--- src/rtl/pc_unit_if.sv ---
// pc_unit_if: fetch-stage control and PC/RAS observation bundle for pc_unit
interface pc_unit_if #(parameter int PC_W = 32);
  logic            pcEN;
  logic            halt;
  logic [1:0]      pc_src;
  logic [PC_W-1:0] imm16;
  logic [25:0]     imm26;
  logic [PC_W-1:0] regval;
  logic            ras_push;
  logic            ras_pop;
  logic [PC_W-1:0] imemaddr;
  logic [PC_W-1:0] npc;
  logic            halted;
  logic [PC_W-1:0] ras_top;
  logic            ras_valid;
  modport master (output pcEN, halt, pc_src, imm16, imm26, regval, ras_push, ras_pop,
                  input imemaddr, npc, halted, ras_top, ras_valid);
  modport slave (input pcEN, halt, pc_src, imm16, imm26, regval, ras_push, ras_pop,
                 output imemaddr, npc, halted, ras_top, ras_valid);
endinterface

--- src/rtl/pc_unit.sv ---
// pc_unit: fetch PC with stall, sticky halt and optional return-address stack (PC_RAS_EN)
module pc_unit #(
  parameter int              PC_W     = 32,
  parameter logic [PC_W-1:0] RESET_PC = '0,
  parameter int              RAS_D    = 4
) (
  input logic       CLK,
  input logic       RST,
  pc_unit_if.slave  bus
);
  localparam logic [PC_W-1:0] HI = ~PC_W'(28'hFFFFFFF);
  logic [PC_W-1:0] pc, npc, nxt;
  logic            halted, adv;
  assign npc          = pc + PC_W'(4);
  assign adv          = bus.pcEN && !halted && !bus.halt;
  assign bus.imemaddr = pc;
  assign bus.npc      = npc;
  assign bus.halted   = halted;
  always_comb begin
    nxt = bus.pc_src == 2'b00 ? npc :
          bus.pc_src == 2'b01 ? npc + (bus.imm16 << 2) :
          bus.pc_src == 2'b10 ? (npc & HI) | PC_W'({bus.imm26, 2'b00}) :
          bus.regval;
  end
  always_ff @(posedge CLK) begin
    if (RST) begin
      pc     <= RESET_PC;
      halted <= 1'b0;
    end else begin
      if (bus.halt) halted <= 1'b1;
      if (adv) pc <= nxt;
    end
  end
`ifdef PC_RAS_EN
  localparam int AW = $clog2(RAS_D);
  localparam logic [AW:0] FULL = (AW+1)'(RAS_D);
  logic [PC_W-1:0] ent [RAS_D];
  logic [AW-1:0]   ptr;
  logic [AW:0]     cnt;
  assign bus.ras_top   = ent[ptr];
  assign bus.ras_valid = cnt != '0;
  always_ff @(posedge CLK) begin
    if (RST) begin
      ptr <= '0;
      cnt <= '0;
      for (int i = 0; i < RAS_D; i++) ent[i] <= '0;
    end else if (adv) begin
      if (bus.ras_push && (!bus.ras_pop || cnt == '0)) begin
        ptr                <= ptr + 1'b1;
        ent[ptr + 1'b1]    <= npc;
        cnt                <= cnt == FULL ? cnt : cnt + 1'b1;
      end else if (bus.ras_push) begin
        ent[ptr] <= npc;
      end else if (bus.ras_pop && cnt != '0) begin
        ptr <= ptr - 1'b1;
        cnt <= cnt - 1'b1;
      end
    end
  end
`else
  logic unused_ras;
  assign unused_ras    = bus.ras_push ^ bus.ras_pop;
  assign bus.ras_top   = '0;
  assign bus.ras_valid = 1'b0;
`endif
endmodule

--- src/flat_wrapper.sv ---
// flat-port wrapper written by rule: the top's interface ports become plain ports
module pc_unit_flat 
#(
  parameter int              PC_W     = 32,
  parameter logic [PC_W-1:0] RESET_PC = '0,
  parameter int              RAS_D    = 4
)
  (CLK, RST, bus_pcEN, bus_halt, bus_pc_src, bus_imm16, bus_imm26, bus_regval, bus_ras_push, bus_ras_pop, bus_imemaddr, bus_npc, bus_halted, bus_ras_top, bus_ras_valid);
  pc_unit_if #(.PC_W(PC_W)) bus_i ();
  input logic CLK;
  input logic RST;
  input wire logic [$bits(bus_i.pcEN)-1:0] bus_pcEN;
  input wire logic [$bits(bus_i.halt)-1:0] bus_halt;
  input wire logic [$bits(bus_i.pc_src)-1:0] bus_pc_src;
  input wire logic [$bits(bus_i.imm16)-1:0] bus_imm16;
  input wire logic [$bits(bus_i.imm26)-1:0] bus_imm26;
  input wire logic [$bits(bus_i.regval)-1:0] bus_regval;
  input wire logic [$bits(bus_i.ras_push)-1:0] bus_ras_push;
  input wire logic [$bits(bus_i.ras_pop)-1:0] bus_ras_pop;
  output wire logic [$bits(bus_i.imemaddr)-1:0] bus_imemaddr;
  output wire logic [$bits(bus_i.npc)-1:0] bus_npc;
  output wire logic [$bits(bus_i.halted)-1:0] bus_halted;
  output wire logic [$bits(bus_i.ras_top)-1:0] bus_ras_top;
  output wire logic [$bits(bus_i.ras_valid)-1:0] bus_ras_valid;
  assign bus_i.pcEN = bus_pcEN;
  assign bus_i.halt = bus_halt;
  assign bus_i.pc_src = bus_pc_src;
  assign bus_i.imm16 = bus_imm16;
  assign bus_i.imm26 = bus_imm26;
  assign bus_i.regval = bus_regval;
  assign bus_i.ras_push = bus_ras_push;
  assign bus_i.ras_pop = bus_ras_pop;
  assign bus_imemaddr = bus_i.imemaddr;
  assign bus_npc = bus_i.npc;
  assign bus_halted = bus_i.halted;
  assign bus_ras_top = bus_i.ras_top;
  assign bus_ras_valid = bus_i.ras_valid;
  pc_unit #(.PC_W(PC_W), .RESET_PC(RESET_PC), .RAS_D(RAS_D)) u_core (.CLK(CLK), .RST(RST), .bus(bus_i));
endmodule
--- config.mk ---
export PLATFORM = ihp-sg13g2
export DESIGN_NAME = pc_unit_flat
export DESIGN_NICKNAME = d
export VERILOG_FILES = /design/src/rtl/pc_unit_if.sv /design/src/rtl/pc_unit.sv /design/src/flat_wrapper.sv
export SDC_FILE = /design/constraint.sdc
export NUM_CORES = 1
export LEC_CHECK = 0
export ABC_AREA = 1
export BUFFER_PORTS_ARGS = -buffer_cell sg13g2_buf_2
export CORE_UTILIZATION = 55
export CTS_CLUSTER_DIAMETER = 120
export DETAILED_ROUTE_END_ITERATION = 10
export GPL_TIMING_DRIVEN = 1
export PLACE_DENSITY = 0.95
export SYNTH_ARGS = -nofsm -noshare
export SYNTH_HDL_FRONTEND = slang
export SYNTH_SLANG_ARGS = --single-unit
--- constraint.sdc ---
create_clock -name CLK -period 9.2 [get_ports CLK]
set_clock_uncertainty 0.1 [all_clocks]
set_input_delay 1.84 -clock CLK [delete_from_list [all_inputs] [get_ports CLK]]
set_output_delay 1.84 -clock CLK [all_outputs]
set_load 0.05 [all_outputs]
==> results of run 1 <==
worst max-delay path, cell delays in order, from the launching register on:
cell and delay [ns]:
sg13g2_dfrbpq_1 0.28, sg13g2_nand3_1 0.22, sg13g2_nor2b_2 0.15, sg13g2_nand4_1 0.21, sg13g2_nor2b_2 0.12, sg13g2_nand2_2 0.09, sg13g2_nor2b_2 0.09, sg13g2_nand2_2 0.07
sg13g2_nor2b_2 0.08, sg13g2_nand2_2 0.07, sg13g2_nor2_2 0.08, sg13g2_nand2_2 0.08, sg13g2_nor2_2 0.11, sg13g2_nand4_1 0.25, sg13g2_nor3_2 0.19, sg13g2_nand3_1 0.22
sg13g2_nor3_2 0.18, sg13g2_and2_1 0.16, sg13g2_nand2_2 0.07, sg13g2_inv_1 0.06, sg13g2_nand3_1 0.12, sg13g2_xor2_1 0.14, sg13g2_inv_1 0.06, sg13g2_buf_2 0.15
through the flow:
step                utilization  worst slack [ns]  total power, mW  std cells
finish                    0.723              3.78            0.419        900
global route              0.723              3.43            0.440        900
CTS                       0.723              3.81            0.419        900
detailed placement        0.710              4.08            0.338        884
global placement          0.710              4.23            0.334        884
floorplan                     -              4.38            0.303        756
path summary, 6_finish.rpt:
kind,startpoint,to,slack [ns],cells past startpoint
hold / removal,u_core.bus.halted,u_core.bus.halted,0.21,2
setup reg to reg,u_core.bus.imemaddr[2],u_core.bus.imemaddr[31],5.37,30
hold reg to reg,u_core.bus.halted,u_core.bus.halted,0.21,2
setup / recovery,u_core.bus.imemaddr[2],bus_npc[31],3.78,23
state kept, by name, summed over array words and instances, names as in the netlist:
register	flops
u_core.bus.halted	1
u_core.bus.imemaddr	32
cell type report:
class	instances	area, um2	area share
tie	66	479	0.0533
sequential	33	1620	0.180
inverter	79	430	0.0479
timing repair buffer	189	1660	0.185
clock inverter	7	38.1	0.00424
multi-input combinational	517	4630	0.515
clock buffer	9	131	0.0145
kinds of logic after synthesis:
kind of cell / count (synthesis) / synth area share
DFF: 33 / 0.226
AOI/OAI and AO/OA: 172 / 0.230
other: 2 / 0.00203
xor gates and xnor gates: 31 / 0.0629
and+or+nand+nor: 314 / 0.355
buffers and inverters: 140 / 0.124
cell usage in the layout, fill, tap and decap left out:
| cell type | synthesis | routed |
|---|---|---|
| sg13g2_buf_1 | 60 | 31 |
| sg13g2_inv_1 | 79 | 86 |
| sg13g2_nand3_1 | 35 | 35 |
| sg13g2_nor3_2 | 2 | 2 |
| sg13g2_a22oi_1 | 2 | 2 |
| sg13g2_tiehi | 1 | 33 |
| sg13g2_dfrbpq_1 | 33 | 33 |
| sg13g2_nor2b_2 | 4 | 4 |
| sg13g2_nor2_1 | 57 | 57 |
| sg13g2_and2_1 | 3 | 3 |
| sg13g2_nor2b_1 | 15 | 15 |
| sg13g2_nand3b_1 | 2 | 2 |
| sg13g2_tielo | 1 | 33 |
| sg13g2_or2_1 | 2 | 2 |
| sg13g2_nand2_1 | 155 | 155 |
| sg13g2_a221oi_1 | 3 | 3 |
| sg13g2_nor3_1 | 2 | 2 |
| sg13g2_nand4_1 | 4 | 4 |
| sg13g2_nand2b_1 | 17 | 17 |
| sg13g2_nor2_2 | 4 | 4 |
| sg13g2_o21ai_1 | 63 | 63 |
| sg13g2_buf_2 | 0 | 158 |
| sg13g2_xor2_1 | 15 | 15 |
| sg13g2_buf_4 | 0 | 9 |
| sg13g2_a21oi_1 | 87 | 87 |
| sg13g2_a21o_1 | 17 | 17 |
| sg13g2_nand2_2 | 12 | 12 |
| sg13g2_xnor2_1 | 16 | 16 |
synthesized netlist by cell type (all sizes together), types with 3 or more instances:
master,count
nor2,61
buf,61
dfrbpq,33
nor3,4
nand2b,17
and2,3
o21ai,63
nand2,167
a21oi,87
xor2,15
inv,79
nand4,4
xnor2,16
nor2b,19
a221oi,3
a21o,17
nand3,35
per-layer routing:
metal   global-route usage  up-vias
Metal1                   -     2560
Metal2               0.295     2154
Metal3               0.184      182
Metal4             0.00478        2
Metal5                   0        -
power by group through the flow:
stage | combinational [mW] | clock, mW | sequential (mW)
after floorplan | 0.0840 | 0 | 0.219
after global placement | 0.126 | 0 | 0.209
after detailed placement | 0.129 | 0 | 0.209
after CTS | 0.130 | 0.0827 | 0.207
after global routing | 0.143 | 0.0891 | 0.207
final | 0.132 | 0.0796 | 0.207
==> flow_metrics.py, run 1 <==
metrics = {
    "sta": {
        "setup_viol_count_final": 0,
        "finalCritPeriodShare": 0.589,
        "slew-limit-headroom": 0.886,
        "worst_pin_slew_ns": 0.286,
        "max_clk_rate_mhz": 184,
        "period_minus_slack_ns": 5.42,
        "grt_setup_unrepaired": "no",
        "totalNegativeSetupSlack_ns": 0,
        "drv_fanout": 0,
        "hold_slack_ns": 0.212,
        "maxSlewViolCount": 0,
        "timing.final.hold_violations": 0,
    },
    "min_path": {
        "min-delay-path-class": "reg2reg",
    },
    "route": {
        "routed_length_per_instance_um": 22.0,
        "vias_per_cell": 5.44,
        "finalWirelength_um": 19800,
        "detailedRoute.firstPassIterationCount": 5,
        "final_antenna_net_count": 0,
        "detailroute.via_count": 4898,
        "metal2_layer_wirelength_in_the_final_routing_um": 10100,
        "metal4WireLength_um": 1030,
        "maxUsedRoutingLayer": "Metal5",
        "initialDrtViolationCount": 371,
        "route.detailed.drc": 0,
        "metal3_length_um": 8640,
    },
    "clock_tree": {
        "cts_num_sinks": 33,
        "clock_root_buffer": "sg13g2_buf_4",
        "ctsResizeCount": 0,
        "tritoncts": "built",
        "ctsHtreeMaxLevel": 3,
        "postCtsSetupRepairBufs": 0,
        "clockBufferDepth": 2,
        "numCtsBuffers": 9,
        "cts-hold-fix-buffers": 0,
        "clk_latency_ns": 0.23,
        "clk_transition_reported_paths_ns": 0.05,
    },
    "power_and_ir_drop": {
        "max-vdd-ir-drop_v": 0.000727,
        "cell_internal_pwr_mw": 0.282,
        "netSwitchingPower_mw": 0.136,
        "p_seq_frac": 0.495,
        "static-leakage-power_nw": 259,
        "power.combinational.fraction": 0.315,
        "switch_share": 0.326,
        "share_clk_of_total_power": 0.190,
        "power.density_cell_area_mw_per_mm2": 46.6,
    },
    "critical_path": {
        "crit_fanout": 7,
        "timing.setup.critical_path_class": "reg2out",
        "cp_data_required_time_ns": 7.26,
        "critPathCaptureType": "output pin",
        "worstPathArrival_ns": 3.48,
        "startpoint_class_of_the_critical_path": "register",
    },
    "synthesis": {
        "leading_area_contributor_after_synthesis": "sg13g2_dfrbpq_1",
        "postSynthCellCount": 692,
        "yosys.area.top_type_share": 0.226,
        "synth_sequential_area_ratio": 0.226,
        "synth-warning-count": 1,
        "synthTopCellsByArea": "sg13g2_dfrbpq_1 23%, sg13g2_nand2_1 16%, sg13g2_a21oi_1 11%",
        "synthesis.area_mm2": 0.00715,
        "synth.ff_latch_count": 33,
        "postSynthAreaPerCell_um2": 10.3,
        "synthDistinctLibCells": 27,
        "synth-main-ff-cell": "sg13g2_dfrbpq_1",
    },
    "grt": {
        "grt_pass1_vias": 4817,
        "largest_net_degree_at_the_start_of_global_routing": 9,
        "antenna_found_initial": 0,
        "grt_overflow_total": 0,
        "global_route_wire_length_before_repair_um": 30300,
        "groute.usage.overall": 0.118,
    },
    "placed_design": {
        "placed_cell_area_mm2": 0.00881,
        "gp_congestion": 0.597,
        "placement.io_buffers": 158,
        "dp_hpwl_um": 16900,
    },
    "layout": {
        "area_growth_pct": 25.6,
        "diodes": 0,
        "final_cell_area_mm2": 0.00898,
        "layout-drive-gt1-share": 0.210,
        "fill_cell_total_of_the_finished_layout": 648,
        "num-nets-final": 993,
    },
    "floorplanning": {
        "core_area_mm2": 0.0124,
        "die-height_um": 149,
        "floorplan.rows": 29,
        "die_w_um": 149,
        "die-area_mm2": 0.0222,
        "floorplan.initialDensity": 0.576,
        "tap-cell-count": 0,
        "design.portCount": 196,
    },
    "run": {
        "drv_cap": 0,
    },
    "outcome": {
        "outcome": "complete, no violations",
    },
}
No activity file was read; power rests on OpenSTA's default activity.
==> run 2, diff against run 1 <==
Settings changed: CORE_UTILIZATION 55 to 46, PLACE_DENSITY 0.95 to 0.91.
Clock period 9.2 ns to 4.9 ns, I/O delays scaled along.
==> flow_metrics.py, run 2 (synthesis results as in run 1) <==
metrics = {
    "critical_path": {
        "critPathBufInv": 3,
        "startpoint_class_of_the_critical_path": "register",
        "family_with_the_most_delay_on_the_worst_path": "simple AND/OR/NAND/NOR gates",
        "critPathCaptureType": "output pin",
        "timing.setup.critical_path_class": "reg2out",
        "critical_path.max_stage_delay_ns": 0.26,
        "cp_data_required_time_ns": 3.82,
        "crit_path_top_delay_cell": "sg13g2_dfrbpq_1",
        "path_cells": "nand3_1 -> nor2b_2 -> nand4_1 -> nor2b_2 -> nand2_2 -> nor2b_2 -> nand2_2 -> nor2b_2 -> nand2_2 -> nor2_2 -> nand2_2 -> nor2_2 -> nand4_1 -> nor3_2 -> nand3_1 -> nor3_2 -> and2_1 -> nand2_2 -> inv_1 -> nand3_1 -> xor2_1 -> inv_1 -> buf_2",
        "crit_fanout": 7,
        "worstPathArrival_ns": 3.44,
        "crit_path_frequent_cell": "sg13g2_nand2_2",
        "r2r_setup_slack_ns": 1.18,
    },
    "floorplanning": {
        "design.portCount": 196,
        "floorplan.initialDensity": 0.475,
        "die-area_mm2": 0.0255,
        "tap-cell-count": 0,
        "core_area_mm2": 0.0150,
        "die-height_um": 160,
        "die_w_um": 160,
        "floorplan.rows": 32,
    },
    "grt": {
        "largest_net_degree_at_the_start_of_global_routing": 9,
        "groute.usage.overall": 0.0986,
        "antenna_found_initial": 0,
        "grt_overflow_total": 0,
        "global_route_wire_length_before_repair_um": 29300,
        "grt_pass1_vias": 4570,
    },
    "clock_tree": {
        "cts-hold-fix-buffers": 0,
        "ctsHtreeMaxLevel": 3,
        "ctsResizeCount": 0,
        "clockBufferDepth": 2,
        "clk_latency_ns": 0.23,
        "clock_root_buffer": "sg13g2_buf_4",
        "tritoncts": "built",
        "postCtsSetupRepairBufs": 0,
        "clk_transition_reported_paths_ns": 0.04,
        "cts_num_sinks": 33,
        "numCtsBuffers": 9,
    },
    "power_and_ir_drop": {
        "power.combinational.fraction": 0.312,
        "share_clk_of_total_power": 0.196,
        "power.density_cell_area_mw_per_mm2": 87.7,
        "netSwitchingPower_mw": 0.258,
        "static-leakage-power_nw": 409,
        "cell_internal_pwr_mw": 0.529,
        "switch_share": 0.328,
        "p_seq_frac": 0.492,
        "max-vdd-ir-drop_v": 0.00268,
        "p_total_mw": 0.788,
    },
    "route": {
        "detailedRoute.firstPassIterationCount": 4,
        "final_antenna_net_count": 0,
        "routed_length_per_instance_um": 21.3,
        "route.detailed.drc": 0,
        "metal4WireLength_um": 848,
        "maxUsedRoutingLayer": "Metal5",
        "metal3_length_um": 8050,
        "detailroute.via_count": 4723,
        "metal2_layer_wirelength_in_the_final_routing_um": 10200,
        "finalWirelength_um": 19100,
        "initialDrtViolationCount": 267,
        "vias_per_cell": 5.25,
    },
    "placed_design": {
        "dp_hpwl_um": 16300,
        "gp_congestion": 0.559,
        "detailedPlace.worstSlack_ns": 0.656,
        "placement.io_buffers": 158,
    },
    "sta": {
        "drv_fanout": 0,
        "grt_setup_unrepaired": "no",
        "maxSlewViolCount": 0,
        "post-route-worst-setup-slack_ns": 0.383,
        "slew-limit-headroom": 0.877,
        "period_minus_slack_ns": 4.52,
        "worst_pin_slew_ns": 0.309,
        "totalNegativeSetupSlack_ns": 0,
        "timing.final.hold_violations": 0,
        "max_clk_rate_mhz": 221,
        "finalCritPeriodShare": 0.922,
        "setup_viol_count_final": 0,
    },
    "layout": {
        "num-nets-final": 993,
        "fill_cell_total_of_the_finished_layout": 915,
        "layout.cells.most_common_list": "158 x sg13g2_buf_2, 155 x sg13g2_nand2_1, 87 x sg13g2_a21oi_1, 86 x sg13g2_inv_1, 63 x sg13g2_o21ai_1",
        "final_common_cell": "sg13g2_buf_2",
        "area_growth_pct": 25.6,
        "diodes": 0,
        "layout-drive-gt1-share": 0.210,
        "largest_register_ff_count": 32,
    },
    "run": {
        "drv_cap": 0,
    },
    "outcome": {
        "outcome": "complete, no violations",
    },
    "min_path": {
        "min-delay-path-class": "reg2reg",
    },
}
run 2: cell counts in the layout (fill, tap and decap cells not counted):
No cell type changed its count.
run 2: final timing paths:
check,cells past startpoint,to,from
setup / recovery,23,bus_npc[31],u_core.bus.imemaddr[2]
hold reg to reg,2,u_core.bus.halted,u_core.bus.halted
setup reg to reg,29,u_core.bus.imemaddr[30],u_core.bus.imemaddr[2]
hold / removal,2,u_core.bus.halted,u_core.bus.halted
run 2: layout make-up:
cell class | instances | area [um2] | share of cell area
inverters | 79 | 430 | 0.0479
clock buffers | 9 | 131 | 0.0145
repair buffers | 189 | 1660 | 0.185
multi-input cells | 517 | 4630 | 0.515
tie cells | 66 | 479 | 0.0533
clock inverters | 7 | 38.1 | 0.00424
flip-flops and latches | 33 | 1620 | 0.180
run 2: stage by stage:
step | utilization | hold WS (ns) | std cells | cell area (um2)
after floorplan | - | 0.336 | 756 | 7610
after global placement | 0.586 | 0.198 | 884 | 8810
after detailed placement | 0.586 | 0.206 | 884 | 8810
after CTS | 0.597 | 0.219 | 900 | 8980
after global routing | 0.597 | 0.228 | 900 | 8980
final | 0.597 | 0.222 | 900 | 8980
run 2: power by group through the flow:
stage / logic [mW] / clock network (mW) / registers [mW]
detailed placement: 0.242 / 0 / 0.393
finish: 0.246 / 0.154 / 0.388
global placement: 0.238 / 0 / 0.392
global route: 0.268 / 0.170 / 0.389
floorplan: 0.158 / 0 / 0.411
CTS: 0.243 / 0.157 / 0.388
run 2: worst min-delay path, delay by kind of cell, from the launching register on:
family                 cells  cell delay [ns]
DFF                        1             0.19
AOI/OAI and AO/OA          1             0.06
buffers and inverters      1             0.04
run 2: layer usage:
metal,up-vias,global-route usage
Metal1,2555,-
Metal2,2035,0.256
Metal3,131,0.151
Metal4,2,0
Metal5,-,0
